===== src/rtl/i2c_slave_pkg.sv =====
// -----------------------------------------------------------------------------
// i2c_slave_pkg
// Shared types and constants for the I2C slave bus engine:
//   - i2c_state_t : protocol FSM states
//   - I2C_ACK / I2C_NACK : SDA level in the acknowledge slot
//   - RW_WRITE / RW_READ : R/W bit of the address byte
// -----------------------------------------------------------------------------
package i2c_slave_pkg;

    typedef enum logic [3:0] {
        IDLE,
        ADDR,
        ADDR_ACK,
        WR_DATA,
        WR_ACK,
        RD_LOAD,
        RD_DATA,
        RD_MACK,
        IGNORE
    } i2c_state_t;

    localparam logic I2C_ACK  = 1'b0;
    localparam logic I2C_NACK = 1'b1;

    localparam logic RW_WRITE = 1'b0;
    localparam logic RW_READ  = 1'b1;

endpackage


===== src/rtl/i2c_line_sync.sv =====
// -----------------------------------------------------------------------------
// i2c_line_sync
// Synchronises the raw SCL/SDA pins into the clk domain and detects bus events.
// Ports:
//   clk, reset        system clock, synchronous active-high reset
//   scl_in, sda_in    raw pins
//   sda               synchronised SDA level (used for bit sampling)
//   scl_rise/scl_fall one-clk pulses on synchronised SCL edges
//   start/stop        one-clk pulses for START (SDA fall, SCL high) and
//                     STOP (SDA rise, SCL high)
// Event latency from pin to pulse is SYNC_STAGES+1 clk. SYNC_STAGES >= 2.
// -----------------------------------------------------------------------------
module i2c_line_sync #(
    parameter int SYNC_STAGES = 2
) (
    input  logic clk,
    input  logic reset,
    input  logic scl_in,
    input  logic sda_in,
    output logic sda,
    output logic scl_rise,
    output logic scl_fall,
    output logic start,
    output logic stop
);

    logic [SYNC_STAGES-1:0] scl_sync;
    logic [SYNC_STAGES-1:0] sda_sync;
    logic                   scl_prev;
    logic                   sda_prev;
    logic                   scl_s;
    logic                   sda_s;

    // Reset to the idle-bus level (both lines high) so no phantom edge
    // appears when reset is released on a quiet bus.
    // NOTE: sequential state uses non-blocking assignments so every flop
    // samples the pre-edge value of its neighbour.
    always_ff @(posedge clk) begin
        if (reset) begin
            scl_sync <= '1;
            sda_sync <= '1;
            scl_prev <= 1'b1;
            sda_prev <= 1'b1;
        end else begin
            scl_sync <= {scl_sync[SYNC_STAGES-2:0], scl_in};
            sda_sync <= {sda_sync[SYNC_STAGES-2:0], sda_in};
            scl_prev <= scl_s;
            sda_prev <= sda_s;
        end
    end

    assign scl_s    = scl_sync[SYNC_STAGES-1];
    assign sda_s    = sda_sync[SYNC_STAGES-1];
    assign sda      = sda_s;
    assign scl_rise =  scl_s & ~scl_prev;
    assign scl_fall = ~scl_s &  scl_prev;
    // SCL must be high on both sides of the SDA transition.
    assign start    = scl_s & scl_prev &  sda_prev & ~sda_s;
    assign stop     = scl_s & scl_prev & ~sda_prev &  sda_s;

endmodule


===== src/rtl/i2c_slave_bus_engine.sv =====
// -----------------------------------------------------------------------------
// i2c_slave_bus_engine
// I2C slave protocol engine between the SCL/SDA pins and the slave RAM
// controller. Decodes START/STOP and the address byte; on a master write it
// pushes bytes to master RAM, on a master read it fetches bytes from slave RAM
// and shifts them onto SDA. No clock stretching.
// Ports:
//   clk, reset        system clock (>= 16x SCL), synchronous active-high reset
//   slaveAddr         own 7-bit address, compared when the address byte ends
//   scl_in, sda_in    raw pins
//   sda_oe            1 = pull SDA low, 0 = release
//   masterRAM_WADD/DIN/W  write port (W is a one-clk strobe)
//   slaveRAM_RADD     read address; slaveRAM_DOUT returns 1 clk later
//   busy              high while addressed, until STOP / NACK / mismatch
// -----------------------------------------------------------------------------
module i2c_slave_bus_engine
    import i2c_slave_pkg::*;
#(
    parameter int SYNC_STAGES = 2,
    parameter int ADDR_W      = 5
) (
    input  logic              clk,
    input  logic              reset,
    input  logic [6:0]        slaveAddr,
    input  logic              scl_in,
    input  logic              sda_in,
    output logic              sda_oe,
    output logic [ADDR_W-1:0] masterRAM_WADD,
    output logic [7:0]        masterRAM_DIN,
    output logic              masterRAM_W,
    output logic [ADDR_W-1:0] slaveRAM_RADD,
    input  logic [7:0]        slaveRAM_DOUT,
    output logic              busy
);

    logic sda;
    logic scl_rise;
    logic scl_fall;
    logic start;
    logic stop;

    i2c_line_sync #(.SYNC_STAGES(SYNC_STAGES)) u_line_sync (
        .clk      (clk),
        .reset    (reset),
        .scl_in   (scl_in),
        .sda_in   (sda_in),
        .sda      (sda),
        .scl_rise (scl_rise),
        .scl_fall (scl_fall),
        .start    (start),
        .stop     (stop)
    );

    i2c_state_t        state,     state_n;
    logic [3:0]        bit_cnt,   bit_cnt_n;    // bits shifted in/out this byte
    logic [7:0]        shift,     shift_n;      // receive shift register
    logic [7:0]        rd_shift,  rd_shift_n;   // transmit shift register
    logic              rw,        rw_n;
    logic              ack_phase, ack_phase_n;  // 0: ACK not yet driven, 1: driving
    logic [1:0]        fetch_cnt, fetch_cnt_n;  // clks since RADD was updated
    logic [ADDR_W-1:0] ptr,       ptr_n;
    logic              sda_oe_n;
    logic [ADDR_W-1:0] wadd_n;
    logic [7:0]        din_n;
    logic              w_n;
    logic [ADDR_W-1:0] radd_n;
    logic              busy_n;

    always_ff @(posedge clk) begin
        if (reset) begin
            state          <= IDLE;
            bit_cnt        <= '0;
            shift          <= '0;
            rd_shift       <= '0;
            rw             <= RW_WRITE;
            ack_phase      <= 1'b0;
            fetch_cnt      <= '0;
            ptr            <= '0;
            sda_oe         <= 1'b0;
            masterRAM_WADD <= '0;
            masterRAM_DIN  <= '0;
            masterRAM_W    <= 1'b0;
            slaveRAM_RADD  <= '0;
            busy           <= 1'b0;
        end else begin
            state          <= state_n;
            bit_cnt        <= bit_cnt_n;
            shift          <= shift_n;
            rd_shift       <= rd_shift_n;
            rw             <= rw_n;
            ack_phase      <= ack_phase_n;
            fetch_cnt      <= fetch_cnt_n;
            ptr            <= ptr_n;
            sda_oe         <= sda_oe_n;
            masterRAM_WADD <= wadd_n;
            masterRAM_DIN  <= din_n;
            masterRAM_W    <= w_n;
            slaveRAM_RADD  <= radd_n;
            busy           <= busy_n;
        end
    end

    // NOTE: every signal written here is given a default first, so no path
    // leaves a value unassigned and no latch is inferred.
    always_comb begin
        state_n     = state;
        bit_cnt_n   = bit_cnt;
        shift_n     = shift;
        rd_shift_n  = rd_shift;
        rw_n        = rw;
        ack_phase_n = ack_phase;
        fetch_cnt_n = fetch_cnt;
        ptr_n       = ptr;
        sda_oe_n    = sda_oe;
        wadd_n      = masterRAM_WADD;
        din_n       = masterRAM_DIN;
        w_n         = 1'b0;
        radd_n      = slaveRAM_RADD;
        busy_n      = busy;

        // Bus conditions override any bit activity in the same clk; a
        // partially received byte is simply dropped.
        if (stop) begin
            state_n     = IDLE;
            sda_oe_n    = 1'b0;
            busy_n      = 1'b0;
            ack_phase_n = 1'b0;
        end else if (start) begin
            state_n     = ADDR;
            bit_cnt_n   = '0;
            ptr_n       = '0;
            ack_phase_n = 1'b0;
            sda_oe_n    = 1'b0;
        end else begin
            case (state)
                IDLE: ;

                ADDR: begin
                    if (scl_rise) begin
                        shift_n   = {shift[6:0], sda};
                        bit_cnt_n = bit_cnt + 4'd1;
                        if (bit_cnt == 4'd7) begin
                            if (shift[6:0] == slaveAddr) begin
                                state_n     = ADDR_ACK;
                                rw_n        = sda;
                                busy_n      = 1'b1;
                                ack_phase_n = 1'b0;
                                // Start the first read fetch now so the byte
                                // is ready well before the ACK slot ends.
                                radd_n      = ptr;
                                fetch_cnt_n = '0;
                            end else begin
                                state_n = IGNORE;
                                busy_n  = 1'b0;
                            end
                        end
                    end
                end

                ADDR_ACK: begin
                    if (fetch_cnt != 2'd2) begin
                        fetch_cnt_n = fetch_cnt + 2'd1;
                        if (fetch_cnt == 2'd1) rd_shift_n = slaveRAM_DOUT;
                    end
                    if (scl_fall) begin
                        if (!ack_phase) begin
                            sda_oe_n    = ~I2C_ACK;
                            ack_phase_n = 1'b1;
                        end else begin
                            ack_phase_n = 1'b0;
                            if (rw == RW_WRITE) begin
                                sda_oe_n  = 1'b0;
                                bit_cnt_n = '0;
                                state_n   = WR_DATA;
                            end else begin
                                // The fall that ends the ACK also launches
                                // the MSB of the first read byte.
                                sda_oe_n   = ~rd_shift_n[7];
                                rd_shift_n = {rd_shift_n[6:0], 1'b0};
                                bit_cnt_n  = 4'd1;
                                state_n    = RD_DATA;
                            end
                        end
                    end
                end

                WR_DATA: begin
                    if (scl_rise) begin
                        shift_n   = {shift[6:0], sda};
                        bit_cnt_n = bit_cnt + 4'd1;
                        if (bit_cnt == 4'd7) begin
                            state_n     = WR_ACK;
                            ack_phase_n = 1'b0;
                        end
                    end
                end

                WR_ACK: begin
                    if (scl_fall) begin
                        if (!ack_phase) begin
                            sda_oe_n    = ~I2C_ACK;
                            wadd_n      = ptr;
                            din_n       = shift;
                            w_n         = 1'b1;
                            ack_phase_n = 1'b1;
                        end else begin
                            sda_oe_n    = 1'b0;
                            ptr_n       = ptr + ADDR_W'(1);
                            ack_phase_n = 1'b0;
                            bit_cnt_n   = '0;
                            state_n     = WR_DATA;
                        end
                    end
                end

                RD_DATA: begin
                    if (scl_fall) begin
                        if (bit_cnt == 4'd8) begin
                            sda_oe_n = 1'b0;
                            state_n  = RD_MACK;
                        end else begin
                            sda_oe_n   = ~rd_shift[7];
                            rd_shift_n = {rd_shift[6:0], 1'b0};
                            bit_cnt_n  = bit_cnt + 4'd1;
                        end
                    end
                end

                RD_MACK: begin
                    if (scl_rise) begin
                        if (sda == I2C_ACK) begin
                            ptr_n       = ptr + ADDR_W'(1);
                            radd_n      = ptr + ADDR_W'(1);
                            fetch_cnt_n = '0;
                            state_n     = RD_LOAD;
                        end else if (sda == I2C_NACK) begin
                            busy_n  = 1'b0;
                            state_n = IGNORE;
                        end
                    end
                end

                RD_LOAD: begin
                    // RADD was set on entry; RAM registers it on the next
                    // edge, so DOUT is captured on the second edge.
                    fetch_cnt_n = fetch_cnt + 2'd1;
                    if (fetch_cnt == 2'd1) begin
                        rd_shift_n = slaveRAM_DOUT;
                        bit_cnt_n  = '0;
                        state_n    = RD_DATA;
                    end
                end

                IGNORE: sda_oe_n = 1'b0;

                default: state_n = IDLE;
            endcase
        end
    end

endmodule


===== config.mk =====
export PLATFORM = ihp-sg13g2
export DESIGN_NAME = i2c_slave_bus_engine
export DESIGN_NICKNAME = d
export VERILOG_FILES = /design/src/rtl/i2c_slave_pkg.sv /design/src/rtl/i2c_line_sync.sv /design/src/rtl/i2c_slave_bus_engine.sv
export SDC_FILE = /design/constraint.sdc
export NUM_CORES = 1
export LEC_CHECK = 0
export BUFFER_PORTS_ARGS = -buffer_cell sg13g2_buf_2
export CAP_MARGIN = 10
export CORE_MARGIN = 22
export CORE_UTILIZATION = 54
export CTS_CLUSTER_DIAMETER = 60
export CTS_CLUSTER_SIZE = 8
export DETAILED_ROUTE_END_ITERATION = 8
export GPL_ROUTABILITY_DRIVEN = 1
export PLACE_DENSITY_LB_ADDON = 0.2
export SYNTH_ARGS = -nofsm -noshare
export SYNTH_HDL_FRONTEND = slang
export SYNTH_SLANG_ARGS = --single-unit

===== constraint.sdc =====
create_clock -name clk -period 1.2 [get_ports clk]
set_input_delay 0.18 -clock clk [delete_from_list [all_inputs] [get_ports clk]]
set_output_delay 0.18 -clock clk [all_outputs]
set_load 0.005 [all_outputs]

# ---- Word level (Yosys, flattened, before mapping)
# Index checks and enable logic that the tools add are counted.
# Widths: inputs -> output; s select.
dict set report word_totals {
  ramBits 0
  output_inout_bits 21
  n_memories 0
  register_bits 60
  mem_bits_ro 0
  in_bits 19
  latch_bits 0
  word_cells 191
}
dict set report classes {
  n_mul 0
  order_cmp 0
  n_reduce_logical 27
  bitwise 19
  div 0
  n_eq_ne 47
  n_addsub 3
  shifts 0
  mux 76
}
# cell count
set op_table {}
lappend op_table {{$mux 4} 23}
lappend op_table {{$mux 8} 10}
lappend op_table {{$ne 3x3->1 const B} 14}
lappend op_table {{$mux 5} 8}
lappend op_table {{$ne 2x2->1 const B} 17}
lappend op_table {{$pmux 4 s8} 1}
lappend op_table {{$reduce_and 13->1} 2}
lappend op_table {{$pmux 8 s3} 1}
lappend op_table {{$eq 4x3->1 const B} 5}
lappend op_table {{$pmux 4 s5} 1}
lappend op_table {{$pmux 5 s2} 2}
lappend op_table {{$mux 1} 19}
lappend op_table {{$reduce_and 6->1} 3}
lappend op_table {{$mux 2} 6}
lappend op_table {{$not 1->1} 12}
lappend op_table {{$reduce_and 10->1} 1}
lappend op_table {{$reduce_and 5->1} 2}
lappend op_table {{$reduce_and 9->1} 1}
lappend op_table {{$reduce_bool 3->1} 3}
lappend op_table {{$eq 4x2->1 const B} 2}
lappend op_table {{$eq 4x4->1 const B} 2}
lappend op_table {{$pmux 2 s4} 1}
lappend op_table {{$reduce_and 4->1} 2}
lappend op_table {{$reduce_and 8->1} 1}
lappend op_table {{other kinds (21)} 33}

# ---- Longest topological paths before layout
dict set report depth {
  word_depth 11
  depth_mapped 10
  mapped_depth_nobuf 6
}

# ---- Cells and area by module
# A second synthesis with hierarchy kept.
dict set report hier_totals {
  hier_cells 484
  area_unflattened_um2 6897.9
}
# mod instances area_per_inst_um2 seq_area_each_um2 cells_per_inst
set by_module_without_submodules {}
lappend by_module_without_submodules {i2c_slave_bus_engine 1 6467.9 2645.4 464}
lappend by_module_without_submodules {i2c_line_sync 1 430.0 293.9 20}

# ---- Least setup slack after synthesis
# OpenSTA, ideal clock, no wires.
dict set report synth_timing {
  path_kind {reg2reg}
  start {reg shift[3]}
  end {reg slaveRAM_RADD[0]}
  required_ns 1.082
  period_less_slack_ns 1.256
  t_arrival_ns 1.138
  path_buffers 2
  stages_incl_launch_ff 9
  slack_ns -0.056
  setup_time_ns 0.118
  cell_sequence {dfrbpq_1 > xnor2_1 > nand4_1 > nor4_2 > a21o_2 > buf_8 > nand4_1 > buf_4 > mux2_1}
}
dict set report synth_via {
  elab_chain_len 3
}
# item line_no
set synth_rtl {}
lappend synth_rtl {{from (decl)} i2c_slave_bus_engine.sv:56} ;# logic [7:0] shift, shift_n;
lappend synth_rtl {{from (signal assigned)} i2c_slave_bus_engine.sv:88} ;# shift <= shift_n;
lappend synth_rtl {{$eq 7x7->1} i2c_slave_bus_engine.sv:143} ;# if (shift[6:0] == slaveAddr) begin
lappend synth_rtl {{$ne 2x2->1 (no line)} n/a}
lappend synth_rtl {{$reduce_and 8->1 (no line)} n/a}
lappend synth_rtl {{to (signal assigned)} i2c_slave_bus_engine.sv:98} ;# slaveRAM_RADD <= radd_n;
lappend synth_rtl {{to (decl)} i2c_slave_bus_engine.sv:31} ;# output logic [ADDR_W-1:0] slaveRAM_RADD,
# Every way passes these cells.
# A chain may end at the register's enable or synchronous reset.

# ---- Final worst setup path
dict set report layout_timing {
  start {reg state[1]}
  end {reg ptr[4]}
}
dict set report layout_via {
  elab_chain_len 3
  elab_cells_between_ends 10
  cone_classes {eq/ne (6); mux (2); reduce/logical (2)}
}
# item line_no
set layout_rtl {}
lappend layout_rtl {{from (decl)} i2c_slave_bus_engine.sv:54} ;# i2c_state_t state, state_n;
lappend layout_rtl {{from (signal assigned)} i2c_slave_bus_engine.sv:86} ;# state <= state_n;
lappend layout_rtl {{$eq 4x3->1} i2c_slave_bus_engine.sv:135} ;# case (state)
lappend layout_rtl {{$ne 3x3->1 (no line), or another cell as far along} n/a}
lappend layout_rtl {{$reduce_and 6->1 (no line) or $mux 5 (tied branches)} n/a}
lappend layout_rtl {{to (signal assigned)} i2c_slave_bus_engine.sv:93} ;# ptr <= ptr_n;
lappend layout_rtl {{to (decl)} i2c_slave_bus_engine.sv:61} ;# logic [ADDR_W-1:0] ptr, ptr_n;
# Several ways; a longest one is shown, not always the timed one.

==> reports/metrics.cfg <==
[cells_and_area]
nets=699
regArea_sq_mm=0.00295
nFillCells=580
multi_input_comb_area_sq_mm=0.00354
diodes=0
area_growth_pct=31.6
drive_gt1_share_pct=21.9
fin_cells=693

[critical_path]
path_cells=buf_1, nand2_1, a221oi_1, buf_2, nand4_1, xor2_1, nor2_1
worst_setup_path_start_kind=flop
arrival_ns=1.50
crit_family=buffers and inverters
critPathLaunch=state[1]
setup.worst_path.end_class=flop
path_class=reg -> reg
cp_max_fo=6
worstPathRequired_ns=1.41
reg2reg_from=state[1]
r2r_cells=7
crit_buf_inv=2
r2r_slack_ns=-0.09
slowest_stage=a221oi_1
r2r_end=ptr[4]
max_stage_delay_ns=0.24

[yosys]
synth_flop_cell=dfrbpq_1
synth_cell_types=35
syn_area_sq_mm=0.00687
avgSynthCellArea_sq_um=14.7
synth_cells=467
yosysSeqAreaShare_pct=42.8
ys_warn_count=1
synth_area_leaders=dfrbpq_1 (43%), nand2_1 (7.6%), a21oi_1 (5.7%)
synth_area_leader_cell=dfrbpq_1
ys_ff_latch=60
synth.top_cell.area_share_pct=42.8

[cts]
cts.sinks=60
cts-root-buf=buf_4
cts_made_buffers=17
htreeDepth=4
cts_buffer_depth=2
insertion_delay_ns=0.33
cts_tree=built
cts.clk_slew.worst_paths_ns=0.03

[detailed_routing]
remaining_drc_errors=0
ant_nets=0
drt_wl_total_um=14200
wl_per_cell_um=20.4
drtIter0Drc=271
num_vias=3875
viasPerCell=5.59
first_pass_iters=4

[grt]
grt_pass1_wl_um=22100
grt_pass1_vias=3748
antenna_found_initial=0
grt_max_degree=17
grt_usage_pct=7.95
overflow=0

[placement]
dp_cells=637
dp.final_hpwl_um=11000
gp_congestion=0.524
io_buffers=39

[floorplanning]
core-area_sq_mm=0.0123
die_h_um=157
rows=29
die_area_sq_mm=0.0246
die_x_um=157
io-pin-count=40
tap_cells=0
start_util_pct=55.8

[power]
vdd_ir_drop_max_uv=12500
p_leak_uw=0.257
power.density_mw_per_mm2=512
finalPower_uw=4630

[sta]
drv_fanout=1
fin_worst_skew_ns=0.00583
fin_crit_sh_pct=108
setup_slack_ns=-0.0903
fin_tns_setup_ns=-0.849
finalHoldViolations=0
slew_violations=0
worst_slew_pin_slew_ns=0.235
rsz0062_at_grt=yes
max_freq_ghz=0.775
fin_crit_ns=1.29
finalSetupViolCount=19
worst_slew_margin_rel_pct=90.6

[worst_hold_path]
hold_start=reset
whs_path_depth=3
min_to=masterRAM_WADD[4]
hold_path_class=in -> reg

[outcome]
status=complete, but fails checks
violations=fanout limit, setup timing

[run]
maxCapViolations=0

-- cells by family (layout without fill, tap and decap cells) --
kind of cell / count (synthesis) / in the layout / synth area share (%)
mux: 11 / 11 / 2.90
buf+inv: 51 / 218 / 7.21
compound gates: 110 / 110 / 16.0
other cells: 1 / 60 / 0.106
flops: 60 / 60 / 42.8
xor+xnor: 17 / 17 / 3.59
simple gates: 217 / 217 / 27.4
-- how the worst max path moves through the flow --
stage | end | slack [ns] | cells past startpoint
2_1_floorplan | slaveRAM_RADD[0] | -0.04 | 8
3_3_place_gp | ptr[4] | -0.10 | 7
3_5_place_dp | ptr[4] | -0.13 | 7
4_1_cts | ptr[4] | -0.08 | 7
5_1_grt | slaveRAM_RADD[0] | -0.16 | 7
6_report | ptr[4] | -0.09 | 7
-- worst reg2reg max path, delay by kind of cell (launching register included) --
kind                   cells  stage delay [ns]
flip-flops                 1             0.23
buffers and inverters      2             0.30
AND/OR/NAND/NOR            3             0.27
XOR/XNOR                   1             0.13
AO/OA/AOI/OAI              1             0.24
-- state kept, by name (all words and copies together), names as in the netlist, 2 cells and up --
name	count
slaveRAM_RADD	5
shift	8
masterRAM_DIN	8
ptr	5
rd_shift	8
masterRAM_WADD	5
u_line_sync.sda_sync	2
bit_cnt	4
u_line_sync.scl_sync	2
state	4
fetch_cnt	2
-- synth_stat cells, types with 9 or more instances --
master,n
a22oi_1,10
or2_1,14
buf_1,16
nand2b_1,11
xor2_1,11
nand3_1,16
dfrbpq_1,60
inv_1,9
o21ai_1,39
nand2_1,72
nor2_1,32
nor2b_1,16
buf_2,14
a221oi_1,9
and2_1,18
mux2_1,11
a21oi_1,43
-- metal layers --
metal,routed length (um),track usage (%)
Metal2,7450,21.1
Metal3,5880,11.7
Metal4,846,0.247
Metal5,0,0
-- per-stage QoR --
step	util [%]	instance area, sq um	hold WS (ns)	setup WS, ns
after floorplan	-	7300	0.266	-0.0352
after global placement	66.1	8140	0.269	-0.104
after detailed placement	66.1	8140	0.270	-0.135
after CTS	71.6	8820	0.117	-0.0755
after global routing	73.4	9040	0.108	-0.162
final	73.4	9040	0.125	-0.0903
-- area by class of cell --
cell class	instances	share of cell area (%)
clock buffers	28	5.22
clock inverters	4	0.241
inverters	10	0.662
multi-input cells	355	39.2
flip-flops and latches	60	32.7
tie cells	60	4.82
repair buffers	176	17.2
-- what timing repair did --
| action | CTS | global route |
|---|---|---|
| endpoints found under the hold margin | 2 | 0 |
| pin swaps | 10 | 19 |
| endpoints found under the setup margin | 52 | 47 |
| resized for setup | 25 | 34 |
| hold buffers | 2 | 0 |
| setup buffers | 10 | 14 |
-- report_power, final --
part / internal [uW] / switching, uW / total (uW)
registers: 2700 / 5.28 / 2700
clock network: 1120 / 619 / 1730
logic: 82.5 / 112 / 194
-- cell usage in the layout (no fill, tap or decap), drive strengths merged --
master / instances
and3: 5
tiehi: 60
nand2b: 11
nor2b: 18
a221oi: 9
xnor2: 6
buf: 202
a22oi: 10
nor2: 35
dfrbpq: 60
or2: 14
mux2: 11
nand3: 16
and4: 1
and2: 18
xor2: 11
dlygate4sd3: 2
nand2: 75
o21ai: 39
nor3: 5
inv: 14
nand3b: 8
nor4: 3
nand4: 8
a21oi: 43
a21o: 9
Note: power is estimated with default switching activity, not from simulation.
